This design was run with a modified .lib file in place of the original IHP SG13G2 PDK's. Gate delays, capacitances and power were changed (see the excerpt below), so these are not the results of the original IHP SG13G2. The PDK's .lef, .gds and wire RC files are unchanged.

<file path="config.mk">
export PLATFORM = ihp-sg13g2
export DESIGN_NAME = alu_issue_unit
export DESIGN_NICKNAME = d
export VERILOG_FILES = /design/src/rtl/rv32i_types.sv /design/src/rtl/rr_arbiter.sv /design/src/rtl/alu_issue_unit.sv
export SDC_FILE = /design/constraint.sdc
export NUM_CORES = 1
export LEC_CHECK = 0
export BUFFER_PORTS_ARGS = -buffer_cell sg13g2_buf_4
export CAP_MARGIN = 0
export CORE_AREA = 17 17 306 309
export DETAILED_ROUTE_END_ITERATION = 10
export DIE_AREA = 0 0 323 326
export LIB_FILES = /design/modified/sg13g2_stdcell_typ_1p20V_25C.lib
export PLACE_DENSITY = 0.72
export REMOVE_ABC_BUFFERS = 1
export SETUP_SLACK_MARGIN = 0.02
export SYNTH_ARGS = -nofsm -noshare
export SYNTH_HDL_FRONTEND = slang
export SYNTH_SLANG_ARGS = --single-unit
</file>
<file path="constraint.sdc">
create_clock -name clk -period 3.6 [get_ports clk]
set_input_delay 0.18 -clock clk [delete_from_list [all_inputs] [get_ports clk]]
set_output_delay 0.18 -clock clk [all_outputs]
set_load 0.1 [all_outputs]
</file>
<file path="src/rtl/rv32i_types.sv">
// Shared types for the ALU issue path.
//   rs_t   : one reservation-station entry as seen by the issue unit
//   sal_t  : per-slot completion record {rdy, tag, data} driven back to the RS
//   alu_ops / cmp_ops : operation encodings for the integer ALU and comparator
package rv32i_types;

  localparam int RS_SIZE = 8;
  localparam int TAG_W   = 4;

  typedef enum logic [2:0] {
    alu_add = 3'b000,
    alu_sll = 3'b001,
    alu_sra = 3'b010,
    alu_sub = 3'b011,
    alu_xor = 3'b100,
    alu_srl = 3'b101,
    alu_or  = 3'b110,
    alu_and = 3'b111
  } alu_ops;

  // slt/sltu are issued as blt/bltu.
  typedef enum logic [2:0] {
    beq  = 3'b000,
    bne  = 3'b001,
    blt  = 3'b100,
    bge  = 3'b101,
    bltu = 3'b110,
    bgeu = 3'b111
  } cmp_ops;

  typedef struct packed {
    logic             valid;
    logic [TAG_W-1:0] tag;
    logic [31:0]      r1;
    logic [31:0]      r2;
    alu_ops           alu_opcode;
    cmp_ops           cmp_opcode;
    logic             is_cmp;
  } rs_t;

  typedef struct packed {
    logic             rdy;
    logic [TAG_W-1:0] tag;
    logic [31:0]      data;
  } sal_t;

endpackage

</file>
<file path="src/rtl/rr_arbiter.sv">
// Combinational round-robin picker.
//   req_i         : request vector, one bit per slot
//   ptr_i         : highest-priority slot this cycle; search runs upward and wraps
//   grant_idx_o   : first requesting slot at or after ptr_i
//   grant_valid_o : any request present
module rr_arbiter #(
  parameter  int SIZE  = 8,
  localparam int IDX_W = (SIZE > 1) ? $clog2(SIZE) : 1
) (
  input  logic [SIZE-1:0]  req_i,
  input  logic [IDX_W-1:0] ptr_i,
  output logic [IDX_W-1:0] grant_idx_o,
  output logic             grant_valid_o
);

  logic [IDX_W-1:0] cand;

  // Scan from the farthest offset back toward ptr_i so the nearest request wins.
  always_comb begin
    grant_idx_o   = '0;
    grant_valid_o = 1'b0;
    cand          = '0;
    for (int k = SIZE - 1; k >= 0; k--) begin
      cand = IDX_W'((int'(ptr_i) + k) % SIZE);
      if (req_i[cand]) begin
        grant_idx_o   = cand;
        grant_valid_o = 1'b1;
      end
    end
  end

endmodule

</file>
<file path="src/rtl/alu_issue_unit.sv">
// ALU issue unit: picks one ready RS entry per cycle, runs it through a
// single-cycle ALU/comparator (EX stage) and holds the result in WB until the
// CDB accepts it. The acceptance cycle also pulses done_bus for that slot.
//   clk, rst (async, active-low), flush (sync mispredict clear)
//   rs_data/rs_ready : RS entries and their ready flags
//   cdb_ack          : CDB takes the WB result this cycle
//   cdb_valid/tag/data : WB result (registered)
//   done_bus         : per-slot completion pulse, coincident with cdb_ack
//   busy             : EX or WB occupied
module alu_issue_unit
  import rv32i_types::*;
#(
  parameter int SIZE = RS_SIZE
) (
  input  logic              clk,
  input  logic              rst,
  input  logic              flush,
  input  rs_t               rs_data [SIZE],
  input  logic [SIZE-1:0]   rs_ready,
  input  logic              cdb_ack,
  output logic              cdb_valid,
  output logic [TAG_W-1:0]  cdb_tag,
  output logic [31:0]       cdb_data,
  output sal_t              done_bus [SIZE],
  output logic              busy
);

  localparam int IDX_W = (SIZE > 1) ? $clog2(SIZE) : 1;

  logic [SIZE-1:0]  inflight_q, inflight_d;
  logic [IDX_W-1:0] rr_ptr_q, rr_ptr_d;
  rs_t              ex_ent_q, ex_ent_d;   // ex_ent_q.valid is the EX occupancy flag
  logic [IDX_W-1:0] ex_idx_q, ex_idx_d;
  logic             wb_valid_q, wb_valid_d;
  logic [IDX_W-1:0] wb_idx_q, wb_idx_d;
  logic [TAG_W-1:0] wb_tag_q, wb_tag_d;
  logic [31:0]      wb_data_q, wb_data_d;

  logic [SIZE-1:0]  entry_valid, eligible;
  logic [IDX_W-1:0] grant_idx;
  logic             grant_valid;
  logic             wb_free, ex_free, issue, retire;
  logic [31:0]      alu_res, ex_result;
  logic             cmp_res;
  logic [4:0]       shamt;

  always_comb begin
    for (int i = 0; i < SIZE; i++) entry_valid[i] = rs_data[i].valid;
  end

  // A slot already in EX/WB stays masked until its done pulse.
  assign eligible = rs_ready & entry_valid & ~inflight_q;

  rr_arbiter #(.SIZE(SIZE)) u_arb (
    .req_i         (eligible),
    .ptr_i         (rr_ptr_q),
    .grant_idx_o   (grant_idx),
    .grant_valid_o (grant_valid)
  );

  assign wb_free = ~wb_valid_q | cdb_ack;
  assign ex_free = ~ex_ent_q.valid | wb_free;
  assign issue   = grant_valid & ex_free & ~flush;
  assign retire  = wb_valid_q & cdb_ack & ~flush;

  assign shamt = ex_ent_q.r2[4:0];

  always_comb begin
    alu_res = '0;
    cmp_res = 1'b0;
    case (ex_ent_q.alu_opcode)
      alu_add: alu_res = ex_ent_q.r1 + ex_ent_q.r2;
      alu_sub: alu_res = ex_ent_q.r1 - ex_ent_q.r2;
      alu_sll: alu_res = ex_ent_q.r1 << shamt;
      alu_srl: alu_res = ex_ent_q.r1 >> shamt;
      alu_sra: alu_res = unsigned'($signed(ex_ent_q.r1) >>> shamt);
      alu_xor: alu_res = ex_ent_q.r1 ^ ex_ent_q.r2;
      alu_or:  alu_res = ex_ent_q.r1 | ex_ent_q.r2;
      alu_and: alu_res = ex_ent_q.r1 & ex_ent_q.r2;
      default: alu_res = '0;
    endcase
    case (ex_ent_q.cmp_opcode)
      beq:     cmp_res = (ex_ent_q.r1 == ex_ent_q.r2);
      bne:     cmp_res = (ex_ent_q.r1 != ex_ent_q.r2);
      blt:     cmp_res = ($signed(ex_ent_q.r1) <  $signed(ex_ent_q.r2));
      bge:     cmp_res = ($signed(ex_ent_q.r1) >= $signed(ex_ent_q.r2));
      bltu:    cmp_res = (ex_ent_q.r1 <  ex_ent_q.r2);
      bgeu:    cmp_res = (ex_ent_q.r1 >= ex_ent_q.r2);
      default: cmp_res = 1'b0;
    endcase
  end

  assign ex_result = ex_ent_q.is_cmp ? {31'b0, cmp_res} : alu_res;

  always_comb begin
    ex_ent_d   = ex_ent_q;
    ex_idx_d   = ex_idx_q;
    wb_valid_d = wb_valid_q;
    wb_idx_d   = wb_idx_q;
    wb_tag_d   = wb_tag_q;
    wb_data_d  = wb_data_q;
    inflight_d = inflight_q;
    rr_ptr_d   = rr_ptr_q;
    if (flush) begin
      ex_ent_d.valid = 1'b0;
      wb_valid_d     = 1'b0;
      inflight_d     = '0;
    end else begin
      if (wb_free) begin
        wb_valid_d = ex_ent_q.valid;
        if (ex_ent_q.valid) begin
          wb_idx_d  = ex_idx_q;
          wb_tag_d  = ex_ent_q.tag;
          wb_data_d = ex_result;
        end
      end
      if (issue) begin
        ex_ent_d = rs_data[grant_idx];
        ex_idx_d = grant_idx;
        rr_ptr_d = (grant_idx == IDX_W'(SIZE - 1)) ? '0 : grant_idx + 1'b1;
      end else if (wb_free) begin
        ex_ent_d.valid = 1'b0;
      end
      // Retiring and issuing slots are always different: issue requires ~inflight.
      if (retire) inflight_d[wb_idx_q]  = 1'b0;
      if (issue)  inflight_d[grant_idx] = 1'b1;
    end
  end

  always_ff @(posedge clk or negedge rst) begin
    if (!rst) begin
      inflight_q <= '0;
      rr_ptr_q   <= '0;
      ex_ent_q   <= '0;
      ex_idx_q   <= '0;
      wb_valid_q <= 1'b0;
      wb_idx_q   <= '0;
      wb_tag_q   <= '0;
      wb_data_q  <= '0;
    end else begin
      inflight_q <= inflight_d;
      rr_ptr_q   <= rr_ptr_d;
      ex_ent_q   <= ex_ent_d;
      ex_idx_q   <= ex_idx_d;
      wb_valid_q <= wb_valid_d;
      wb_idx_q   <= wb_idx_d;
      wb_tag_q   <= wb_tag_d;
      wb_data_q  <= wb_data_d;
    end
  end

  // Done pulse is combinational on cdb_ack so the RS frees the slot in the retire cycle.
  always_comb begin
    for (int i = 0; i < SIZE; i++) begin
      done_bus[i] = '0;
      if (retire && (wb_idx_q == IDX_W'(i))) begin
        done_bus[i].rdy  = 1'b1;
        done_bus[i].tag  = wb_tag_q;
        done_bus[i].data = wb_data_q;
      end
    end
  end

  assign cdb_valid = wb_valid_q;
  assign cdb_tag   = wb_tag_q;
  assign cdb_data  = wb_data_q;
  assign busy      = ex_ent_q.valid | wb_valid_q;

endmodule

</file>
<file path="ihp-sg13g2_excerpts/config.mk">
# Excerpt of ihp-sg13g2/config.mk
# A value set with ?= is a default, which the design's own settings replace.
export DONT_USE_CELLS += \
sg13g2_lgcp_1 \
sg13g2_sighold \
sg13g2_slgcp_1 \
sg13g2_dfrbp_2
export IO_PLACER_V ?= Metal2
export IO_PLACER_H ?= Metal3
export CORE_MARGIN ?= 17.5
export PLACE_DENSITY ?= 0.65
export MIN_ROUTING_LAYER    ?= Metal2
export MAX_ROUTING_LAYER    ?= Metal5
</file>
<file path="ihp-sg13g2_excerpts/tech.lef">
# Excerpt of ihp-sg13g2/lef/sg13g2_tech.lef
LAYER Metal2
  TYPE ROUTING ;
  DIRECTION VERTICAL ;
  PITCH 0.48 ;
  WIDTH 0.20 ;
END Metal2
LAYER Metal3
  TYPE ROUTING ;
  DIRECTION HORIZONTAL ;
  PITCH 0.42 ;
  WIDTH 0.20 ;
END Metal3
LAYER Metal4
  TYPE ROUTING ;
  DIRECTION VERTICAL ;
  PITCH 0.48 ;
  WIDTH 0.20 ;
END Metal4
LAYER Metal5
  TYPE ROUTING ;
  DIRECTION HORIZONTAL ;
  PITCH 0.42 ;
  WIDTH 0.20 ;
END Metal5
# Excerpt of ihp-sg13g2/lef/sg13g2_stdcell.lef
SITE CoreSite
  CLASS CORE ;
  SIZE 0.48 BY 3.78 ;
END CoreSite
</file>
<file path="ihp-sg13g2_excerpts/setRC.tcl">
# Excerpt of ihp-sg13g2/setRC.tcl
# Resistance in kohm and capacitance in pF, per um of wire. Final timing uses extracted values instead.
set_layer_rc -layer Metal2 -resistance 2.53519E-03 -capacitance 1.69121E-04
set_layer_rc -layer Metal3 -resistance 1.54329E-03 -capacitance 1.82832E-04
set_layer_rc -layer Metal4 -resistance 6.31424E-04 -capacitance 1.66454E-04
set_layer_rc -layer Metal5 -resistance 6.84051E-04 -capacitance 8.57431E-05
set_wire_rc -signal -resistance 2.07259E-03 -capacitance 1.73072E-04
set_wire_rc -clock -resistance 2.48603E-03 -capacitance 1.44812E-04
</file>
<file path="ihp-sg13g2_excerpts/modified/cells.lib">
/* Modified .lib (not the original IHP SG13G2 values) */
/* An excerpt, not the whole library; the values are the modified ones that the flow read. It holds,
   for a selection of cell families, the type with the most instances after synthesis. Some cells of
   the worst setup path after layout are included. Delay tables are given for some arcs of that
   path, cut to the rows and columns near its slews and loads. Where several tables fit an arc's
   edges, the slowest sets its delay; tables that set no delay on this path are left out. Further
   tables are examples, with their first few index points only. Other cells, attributes and tables
   are omitted. */
/* /design/modified/sg13g2_stdcell_typ_1p20V_25C.lib (modified) */
library (sg13g2_stdcell_typ_1p20V_25C) {
  delay_model : table_lookup;
  capacitive_load_unit (1,pf);
  leakage_power_unit : "1pW";
  time_unit : "1ns";
  voltage_unit : "1V";
  nom_voltage : 1.2;
  power_lut_template (POWER_7x7ds1) {
    variable_1 : input_transition_time;
    variable_2 : total_output_net_capacitance;
  }
  lu_table_template (TIMING_DELAY_7x7ds1) {
    variable_1 : input_net_transition;
    variable_2 : total_output_net_capacitance;
  }
  power_lut_template (passive_POWER_7x1ds1) {
    variable_1 : input_transition_time;
  }
  cell (sg13g2_a221oi_1) {
    area : 14.5152;
    cell_leakage_power : 206.791;
    pin (Y) {
      direction : "output";
      function : "!((A1*A2)+(B1*B2)+C1)";
      max_capacitance : 0.3;
    }
    pin (A1) {
      direction : "input";
      capacitance : 0.00240291;
    }
    pin (A2) {
      direction : "input";
      capacitance : 0.002432;
    }
    pin (B1) {
      direction : "input";
      capacitance : 0.00236887;
    }
    pin (B2) {
      direction : "input";
      capacitance : 0.00244668;
    }
    pin (C1) {
      direction : "input";
      capacitance : 0.00231328;
    }
  }
  cell (sg13g2_a22oi_1) {
    area : 10.8486;
    pin (Y) {
      direction : "output";
      function : "!((A1*A2)+(B1*B2))";
      max_capacitance : 0.3;
      timing () {
        related_pin : "B1";
        timing_sense : negative_unate;
        timing_type : combinational;
        when : "(A1 * !A2)";
        cell_fall (TIMING_DELAY_7x7ds1) {
          index_1 ("0.0966, 0.174");
          index_2 ("0.001, 0.0234");
          values ( \
            "0.0650739, 0.169775", \
            "0.0807496, 0.201356" \
          );
        }
      }
    }
    pin (A1) {
      direction : "input";
      capacitance : 0.00251392;
    }
    pin (A2) {
      direction : "input";
      capacitance : 0.00250751;
    }
    pin (B1) {
      direction : "input";
      capacitance : 0.00246067;
    }
    pin (B2) {
      direction : "input";
      capacitance : 0.00244247;
    }
  }
  cell (sg13g2_and2_1) {
    area : 9.072;
    cell_leakage_power : 154.123;
    pin (X) {
      direction : "output";
      function : "(A*B)";
      max_capacitance : 0.3;
      timing () {
        related_pin : "A";
        timing_sense : positive_unate;
        timing_type : combinational;
        cell_rise (TIMING_DELAY_7x7ds1) {
          index_1 ("0.0186, 0.0966, 0.174");
          index_2 ("0.001, 0.0234");
          values ( \
            "0.0881757, 0.179659", \
            "0.130988, 0.223766", \
            "0.159083, 0.252959" \
          );
        }
      }
      internal_power () {
        related_pin : "B";
        rise_power (POWER_7x7ds1) {
          index_1 ("0.0186, 0.0966");
          index_2 ("0.001, 0.0234");
          values ( \
            "0.0122373, 0.0128675", \
            "0.0118512, 0.0124154" \
          );
        }
      }
    }
    pin (A) {
      direction : "input";
      capacitance : 0.00231373;
    }
    pin (B) {
      direction : "input";
      capacitance : 0.00230787;
    }
  }
  cell (sg13g2_buf_1) {
    area : 7.2576;
    cell_leakage_power : 158.856;
    pin (X) {
      direction : "output";
      function : "A";
      max_capacitance : 0.3;
      timing () {
        related_pin : "A";
        timing_sense : positive_unate;
        timing_type : combinational;
        cell_rise (TIMING_DELAY_7x7ds1) {
          index_1 ("0.0186, 0.0966, 0.174");
          index_2 ("0.001, 0.0234, 0.039, 0.0648, 0.108");
          values ( \
            "0.0641142, 0.148756, 0.204969, 0.297757, 0.45275", \
            "0.107037, 0.192504, 0.248809, 0.34145, 0.496681", \
            "0.133887, 0.220305, 0.276502, 0.3693, 0.524323" \
          );
        }
      }
    }
    pin (A) {
      direction : "input";
      capacitance : 0.00187861;
    }
  }
  cell (sg13g2_dfrbpq_1) {
    area : 48.9888;
    cell_leakage_power : 867.877;
    pin (Q) {
      direction : "output";
      function : "IQ";
      max_capacitance : 0.3;
      timing () {
        related_pin : "CLK";
        timing_sense : non_unate;
        timing_type : rising_edge;
        cell_rise (TIMING_DELAY_7x7ds1) {
          index_1 ("0.0186, 0.0966");
          index_2 ("0.001, 0.0234, 0.039");
          values ( \
            "0.131302, 0.186107, 0.222492", \
            "0.162862, 0.21815, 0.254633" \
          );
        }
      }
    }
    pin (CLK) {
      direction : "input";
      capacitance : 0.00196647;
      internal_power () {
        rise_power (passive_POWER_7x1ds1) {
          index_1 ("0.0186, 0.0966, 0.174");
          values ( \
            "0.0123724, 0.0119398, 0.0119693" \
          );
        }
      }
    }
    pin (D) {
      direction : "input";
      capacitance : 0.00100793;
    }
    pin (RESET_B) {
      direction : "input";
      capacitance : 0.00361153;
    }
    ff (IQ,IQN) {
      clear : "RESET_B'";
      clocked_on : "CLK";
      next_state : "D";
    }
  }
  cell (sg13g2_inv_1) {
    area : 5.4432;
    cell_leakage_power : 64.2633;
    pin (Y) {
      direction : "output";
      function : "!(A)";
      max_capacitance : 0.3;
      timing () {
        related_pin : "A";
        timing_sense : negative_unate;
        timing_type : combinational;
        cell_fall (TIMING_DELAY_7x7ds1) {
          index_1 ("0.0966, 0.174, 0.3294, 0.6408");
          index_2 ("0.001, 0.0234, 0.039");
          values ( \
            "0.0420653, 0.124921, 0.164811", \
            "0.0534312, 0.161009, 0.207942", \
            "0.0678062, 0.21501, 0.275555", \
            "0.0875203, 0.294778, 0.376813" \
          );
        }
      }
    }
    pin (A) {
      direction : "input";
      capacitance : 0.00229396;
    }
  }
  cell (sg13g2_mux2_1) {
    area : 18.144;
    cell_leakage_power : 362.118;
    pin (X) {
      direction : "output";
      function : "(!S*A0)+(S*A1)";
      max_capacitance : 0.3;
      internal_power () {
        related_pin : "S";
        rise_power (POWER_7x7ds1) {
          index_1 ("0.0186, 0.0966");
          index_2 ("0.001, 0.0234");
          values ( \
            "0.0109829, 0.0114434", \
            "0.0108724, 0.0113095" \
          );
        }
      }
    }
    pin (A0) {
      direction : "input";
      capacitance : 0.00233566;
    }
    pin (A1) {
      direction : "input";
      capacitance : 0.00242307;
    }
    pin (S) {
      direction : "input";
      capacitance : 0.00424226;
    }
  }
  cell (sg13g2_mux4_1) {
    area : 38.1024;
    pin (X) {
      direction : "output";
      function : "(A0*(!S0*!S1))+(A1*(S0*!S1))+(A2*(!S0*S1))+(A3*(S0*S1))";
      max_capacitance : 0.3;
      timing () {
        related_pin : "A1";
        timing_sense : positive_unate;
        timing_type : combinational;
        cell_rise (TIMING_DELAY_7x7ds1) {
          index_1 ("0.0186, 0.0966");
          index_2 ("0.0234, 0.039");
          values ( \
            "0.174195, 0.210967", \
            "0.203494, 0.240326" \
          );
        }
      }
    }
    pin (A0) {
      direction : "input";
      capacitance : 0.00233722;
    }
    pin (A1) {
      direction : "input";
      capacitance : 0.00231818;
    }
    pin (A2) {
      direction : "input";
      capacitance : 0.00233608;
    }
    pin (A3) {
      direction : "input";
      capacitance : 0.00238796;
    }
    pin (S0) {
      direction : "input";
      capacitance : 0.00692898;
    }
    pin (S1) {
      direction : "input";
      capacitance : 0.00421516;
    }
  }
  cell (sg13g2_nand2_1) {
    area : 7.2576;
    cell_leakage_power : 90.1826;
    pin (Y) {
      direction : "output";
      function : "!(A*B)";
      max_capacitance : 0.3;
    }
    pin (A) {
      direction : "input";
      capacitance : 0.00236646;
    }
    pin (B) {
      direction : "input";
      capacitance : 0.00244206;
    }
  }
  cell (sg13g2_nand3b_1) {
    area : 12.7008;
    pin (Y) {
      direction : "output";
      function : "!(!A_N*B*C)";
      max_capacitance : 0.3;
      timing () {
        related_pin : "A_N";
        timing_sense : positive_unate;
        timing_type : combinational;
        cell_rise (TIMING_DELAY_7x7ds1) {
          index_1 ("0.0186, 0.0966, 0.174");
          index_2 ("0.001, 0.0234");
          values ( \
            "0.0801655, 0.17447", \
            "0.128987, 0.224215", \
            "0.159991, 0.255865" \
          );
        }
      }
    }
    pin (A_N) {
      direction : "input";
      capacitance : 0.0018225;
    }
    pin (B) {
      direction : "input";
      capacitance : 0.00243793;
    }
    pin (C) {
      direction : "input";
      capacitance : 0.00245167;
    }
  }
  cell (sg13g2_nor2_1) {
    area : 7.2576;
    cell_leakage_power : 92.8743;
    pin (Y) {
      direction : "output";
      function : "!(A+B)";
      max_capacitance : 0.3;
      timing () {
        related_pin : "A";
        timing_sense : negative_unate;
        timing_type : combinational;
        cell_rise (TIMING_DELAY_7x7ds1) {
          index_1 ("0.0966, 0.174, 0.3294");
          index_2 ("0.001, 0.0234, 0.039");
          values ( \
            "0.0813571, 0.25301, 0.36471", \
            "0.0973003, 0.286683, 0.399808", \
            "0.116814, 0.345915, 0.466998" \
          );
        }
      }
    }
    pin (A) {
      direction : "input";
      capacitance : 0.00319271;
    }
    pin (B) {
      direction : "input";
      capacitance : 0.00306501;
    }
  }
  cell (sg13g2_o21ai_1) {
    area : 9.072;
    cell_leakage_power : 149.435;
    pin (Y) {
      direction : "output";
      function : "!((A1+A2)*B1)";
      max_capacitance : 0.3;
      timing () {
        related_pin : "A2";
        timing_sense : negative_unate;
        timing_type : combinational;
        cell_fall (TIMING_DELAY_7x7ds1) {
          index_1 ("0.0186, 0.0966, 0.174");
          index_2 ("0.001, 0.0234, 0.039");
          values ( \
            "0.0546581, 0.185805, 0.275025", \
            "0.0869662, 0.23455, 0.324922", \
            "0.104627, 0.274736, 0.369392" \
          );
        }
      }
    }
    pin (A1) {
      direction : "input";
      capacitance : 0.00360756;
    }
    pin (A2) {
      direction : "input";
      capacitance : 0.00357444;
    }
    pin (B1) {
      direction : "input";
      capacitance : 0.0034343;
    }
  }
  cell (sg13g2_or2_1) {
    area : 9.072;
    cell_leakage_power : 137.874;
    pin (X) {
      direction : "output";
      function : "(A+B)";
      max_capacitance : 0.3;
      timing () {
        related_pin : "B";
        timing_sense : positive_unate;
        timing_type : combinational;
        cell_rise (TIMING_DELAY_7x7ds1) {
          index_1 ("0.0966, 0.174, 0.3294");
          index_2 ("0.001, 0.0234, 0.039");
          values ( \
            "0.0906828, 0.160321, 0.205967", \
            "0.113183, 0.183706, 0.229181", \
            "0.144293, 0.21846, 0.263711" \
          );
        }
      }
    }
    pin (A) {
      direction : "input";
      capacitance : 0.00209844;
    }
    pin (B) {
      direction : "input";
      capacitance : 0.00195255;
    }
  }
  cell (sg13g2_xnor2_1) {
    area : 14.5152;
    cell_leakage_power : 192.819;
    pin (Y) {
      direction : "output";
      function : "!(A^B)";
      max_capacitance : 0.3;
      timing () {
        related_pin : "A";
        timing_sense : non_unate;
        timing_type : combinational;
        cell_rise (TIMING_DELAY_7x7ds1) {
          index_1 ("0.0186, 0.0966, 0.174");
          index_2 ("0.001, 0.0234, 0.039");
          values ( \
            "0.0669072, 0.22929, 0.339907", \
            "0.100783, 0.268857, 0.379921", \
            "0.121828, 0.303031, 0.415055" \
          );
        }
      }
    }
    pin (A) {
      direction : "input";
      capacitance : 0.00612775;
    }
    pin (B) {
      direction : "input";
      capacitance : 0.00554626;
    }
  }
}
</file>
The following results are with the modified .lib, not the original.
# The excerpt's cells in the synthesized netlist
[synth_cell_usage]
columns = ["lib_cell", "n", "area_um2"]
rows = [
  ["and2_1", 329, 2984.7],
  ["mux2_1", 268, 4862.6],
  ["buf_1", 259, 1879.7],
  ["o21ai_1", 249, 2258.9],
  ["nor2_1", 239, 1734.6],
  ["nand2_1", 225, 1633.0],
  ["a221oi_1", 140, 2032.1],
  ["dfrbpq_1", 130, 6368.5],
  ["mux4_1", 101, 3848.3],
  ["inv_1", 101, 549.8],
  ["a22oi_1", 61, 661.8],
  ["xnor2_1", 41, 595.1],
  ["or2_1", 41, 372.0],
  ["nand3b_1", 11, 139.7],
  ["types not in the excerpt (22)", 623, 6644.3],
  ["all cells", 2818, 36565.1],
]

# Slew, load and delay along the final worst setup path
# With extracted wires. A load is pins plus wire; the timer also models wire resistance, so a delay can differ from the table's value at that load.
[layout_launch]
path_kind = "register -> register"
launch_clk_at_ns = 0.3717
[layout_arcs]
columns = ["lib_cell", "arc", "edge_in_out", "wire_delay_in_ns", "input_slew_ns", "load_cap_pF", "arc_delay_ns"]
rows = [
  ["dfrbpq_1", "CLK to Q", "rise to rise", 0.0000, 0.0241, 0.0140, 0.1654],
  ["nand3b_1", "A_N to Y", "rise to rise", 0.0002, 0.0550, 0.0030, 0.1112],
  ["buf_2", "A to X", "rise to rise", 0.0000, 0.0493, 0.0236, 0.1360],
  ["buf_1", "A to X", "rise to rise", 0.0008, 0.0753, 0.0125, 0.1391],
  ["mux4_1", "A1 to X", "rise to rise", 0.0002, 0.0776, 0.0239, 0.1973],
  ["nand4_1", "D to Y", "rise to fall", 0.0003, 0.0918, 0.0049, 0.2028],
  ["nand4_1", "A to Y", "fall to rise", 0.0001, 0.1720, 0.0095, 0.1512],
  ["a221oi_1", "B1 to Y", "rise to fall", 0.0001, 0.1183, 0.0036, 0.0959],
  ["nor2_1", "B to Y", "fall to rise", 0.0000, 0.0762, 0.0046, 0.0933],
  ["o21ai_1", "A2 to Y", "rise to fall", 0.0000, 0.0806, 0.0059, 0.1120],
  ["o21ai_1", "A1 to Y", "fall to rise", 0.0001, 0.1388, 0.0114, 0.2538],
  ["buf_4", "A to X", "rise to rise", 0.0001, 0.2193, 0.0400, 0.2431],
  ["buf_2", "A to X", "rise to rise", 0.0015, 0.0793, 0.0099, 0.1277],
  ["buf_2", "A to X", "rise to rise", 0.0001, 0.0433, 0.0472, 0.1788],
  ["buf_1", "A to X", "rise to rise", 0.0009, 0.1328, 0.0500, 0.3006],
  ["inv_1", "A to Y", "rise to fall", 0.0005, 0.2689, 0.0374, 0.2428],
  ["nor2_1", "A to Y", "fall to rise", 0.0003, 0.1818, 0.0072, 0.1514],
  ["a22oi_1", "B1 to Y", "rise to fall", 0.0000, 0.1205, 0.0075, 0.1015],
  ["o21ai_1", "A2 to Y", "fall to rise", 0.0001, 0.0765, 0.0038, 0.1394],
  ["or2_1", "B to X", "rise to rise", 0.0000, 0.1212, 0.0018, 0.1002],
]
[layout_path_end]
t_arrival_ns = 3.6204
t_required_ns = 3.8721
setup_slack_ns = 0.2517

The following results are with the modified .lib, not the original.
==> flow_summary.toml <==
[timing]
period_share_pct = 93.01
setup_ws_ns = 0.2517
grt_setup_unrepaired = "no"
timing.slew.headroom_pct = 65.59
tns_ns = 0
drv_slew = 0
fin_crit_ns = 3.348
finClkSkew_ns = 0.007427
worst_slew_pin_slew_ns = 0.8627
hold_viol_final = 0
finalSetupViolations = 0
drv_fanout = 1
max_freq_mhz = 298.7
hold_ws_ns = 0.1234

[yosys]
synth_cell_types = 36
synth_seq_cells = 130
syn_inst = 2818
netlist_area_um2 = 36570
yosys_warnings = 1
ys.flop_type = "dfrbpq_1"
syn_area_per_cell_um2 = 12.98
yosysSeqAreaShare_pct = 17.42

[layout]
antennaDiodeCount = 0
final_common_cell = "buf_4"
stdcell_area_um2 = 52470
fill_cells = 4336
nets = 4479
syn2layout_area_growth_pct = 43.49
final_cell_mix = "buf_4 (957), buf_1 (365), and2_1 (329)"
layout-drive-gt1-share_pct = 27.78

[place]
gp_congestion = 0.6787
place_area_um2 = 49780
dp_hpwl_um = 121300
port_buffers = 953
dpl_worst_slack_ns = -0.09850

[floorplan]
fp.coreArea_um2 = 82870
rows = 76
die-area_um2 = 105300
initial_utilization_pct = 44.12
io_pins = 954
tap_cells = 0
fp.dieH_um = 326
die_w_um = 323

[worst_setup_path]
end_kind = "flip-flop"
ff2ff_path_depth = 19
cp.required_ns = 3.87
start_kind = "flip-flop"
critical_path_class = "flip-flop to flip-flop"
worstPathMaxFanout = 8
cp.arrival_ns = 3.62

[status]
outcome = "complete, but fails checks"
violations = "max-fanout violations"

[cts]
cts_tree = "built"
clk_latency_ns = 0.37
cts-root-buf = "buf_16"
numCtsBuffers = 49
htreeDepth = 5
cts_buffer_depth = 3
clk_pin_slew_ns = 0.03
cts_sinks = 130

[drt]
vias = 25334
antenna_left = 0
drt-total-wl_um = 140300
first_pass_iters = 5
remaining_drc_errors = 0
detail_route.iter0.violations = 2021
wl_per_cell_um = 36.36
vias_per_cell = 6.565

[global_route]
grt_overflow = 0
grt_pass1_vias = 25651
grt_use_total_pct = 16.67
grt_pass1_wl_um = 201400
antenna_found_initial = 0
grt_max_degree = 17

[power]
total_power_uw = 33190
cellPowerDensity_nw_per_um2 = 632.6
switching_share_pct = 35.82
power.clock.fraction_pct = 13.2
netSwitchingPower_uw = 11890
vdd_drop_max_mv = 13.08
combPwrFrac_pct = 74.5
p_int_uw = 21300
seqPwrFrac_pct = 12.3
p_leak_uw = 2.719

[job]
cap_violations = 0

[min_path]
hp-class = "primary input to flip-flop"
hold_depth = 4
## critical path: stages (launching register included)
cell and delay, ns:
dfrbpq_1 0.17, nand3b_1 0.11, buf_2 0.14, buf_1 0.14
mux4_1 0.20, nand4_1 0.20, nand4_1 0.15, a221oi_1 0.10
nor2_1 0.09, o21ai_1 0.11, o21ai_1 0.25, buf_4 0.24
buf_2 0.13, buf_2 0.18, buf_1 0.30, inv_1 0.24
nor2_1 0.15, a22oi_1 0.10, o21ai_1 0.14, or2_1 0.10
## power by group through the flow
stage	Clock [uW]	Combinational [uW]	Sequential, uW
after CTS	4410	24200	4090
after detailed placement	0	24000	4100
after global placement	0	23600	4090
after global routing	4490	26200	4190
after floorplan	0	12800	4610
final	4390	24700	4090
## area by class of cell
type,count,area (um^2),share of cell area [%]
Clock buffer,51,2241,4.270
Inverter,107,593.3,1.131
Multi-Input combinational cell,2190,26040,49.63
Sequential cell,130,6369,12.14
Timing Repair Buffer,1381,17230,32.83
## per-stage QoR
| stage | instances | util [%] |
|---|---|---|
| detailed placement | 3780 | 60.06 |
| finish | 3859 | 63.32 |
| floorplan | 2427 | - |
| global route | 3859 | 63.32 |
| CTS | 3857 | 63.23 |
| global placement | 3779 | 60.06 |
## state kept, by name, summed over array words and instances, names as in the netlist
name,count
ex_ent_q,76
cdb_tag,4
inflight_q,8
ex_idx_q,3
cdb_valid,1
rr_ptr_q,3
wb_idx_q,3
cdb_data,32
## kinds of logic after synthesis
logic type | share of synthesized area [%]
simple gates | 26.14
compound gates | 18.36
buf+inv | 11.40
mux | 23.82
flops | 17.42
xor+xnor | 2.858
## path summary, 6_finish.rpt
path	start	endpoint	slack (ns)
max	inflight_q[1]	ex_ent_q[57]	0.25
min	rs_data[374]	ex_ent_q[70]	0.12
max reg2reg	inflight_q[1]	ex_ent_q[57]	0.25
min reg2reg	ex_ent_q[42]	ex_ent_q[42]	0.26
max in group asynchronous	rst	cdb_tag[1]	2.01
min in group asynchronous	rst	ex_ent_q[21]	0.53
## cell usage after synthesis (all sizes together) (8+ instances only)
cell type / instances / share of area, %
a21o: 33 / 1.1
a21oi: 145 / 3.7
a221oi: 140 / 5.6
a22oi: 61 / 1.8
and2: 329 / 8.2
and3: 8 / 0.28
buf: 391 / 9.8
dfrbpq: 130 / 17
inv: 107 / 1.6
mux2: 268 / 13
mux4: 101 / 11
nand2: 229 / 4.6
nand2b: 81 / 2.0
nand3: 58 / 1.4
nand3b: 11 / 0.38
nand4: 21 / 0.63
nor2: 239 / 4.7
nor2b: 37 / 0.97
nor3: 46 / 1.1
nor4: 15 / 0.54
o21ai: 249 / 6.2
or2: 41 / 1.0
xnor2: 41 / 1.6
xor2: 31 / 1.2
## layer usage
metal / track usage, % / vias up / routed length [um]
Metal5: 0.1276 / - / 1069
Metal4: 1.137 / 116 / 9072
Metal3: 29.00 / 1304 / 68060
Metal2: 37.11 / 11823 / 62130
Metal1: - / 12091 / -
## timing repair
action                                  in CTS  in global routing
hold buffers                                21                  0
pin swaps                                    0                  1
endpoints found under the setup margin       5                 42
setup buffers                                5                  2
hold endpoints to repair                    27                  0
resized for setup                            1                 15
No activity file was read; power rests on OpenSTA's default activity.
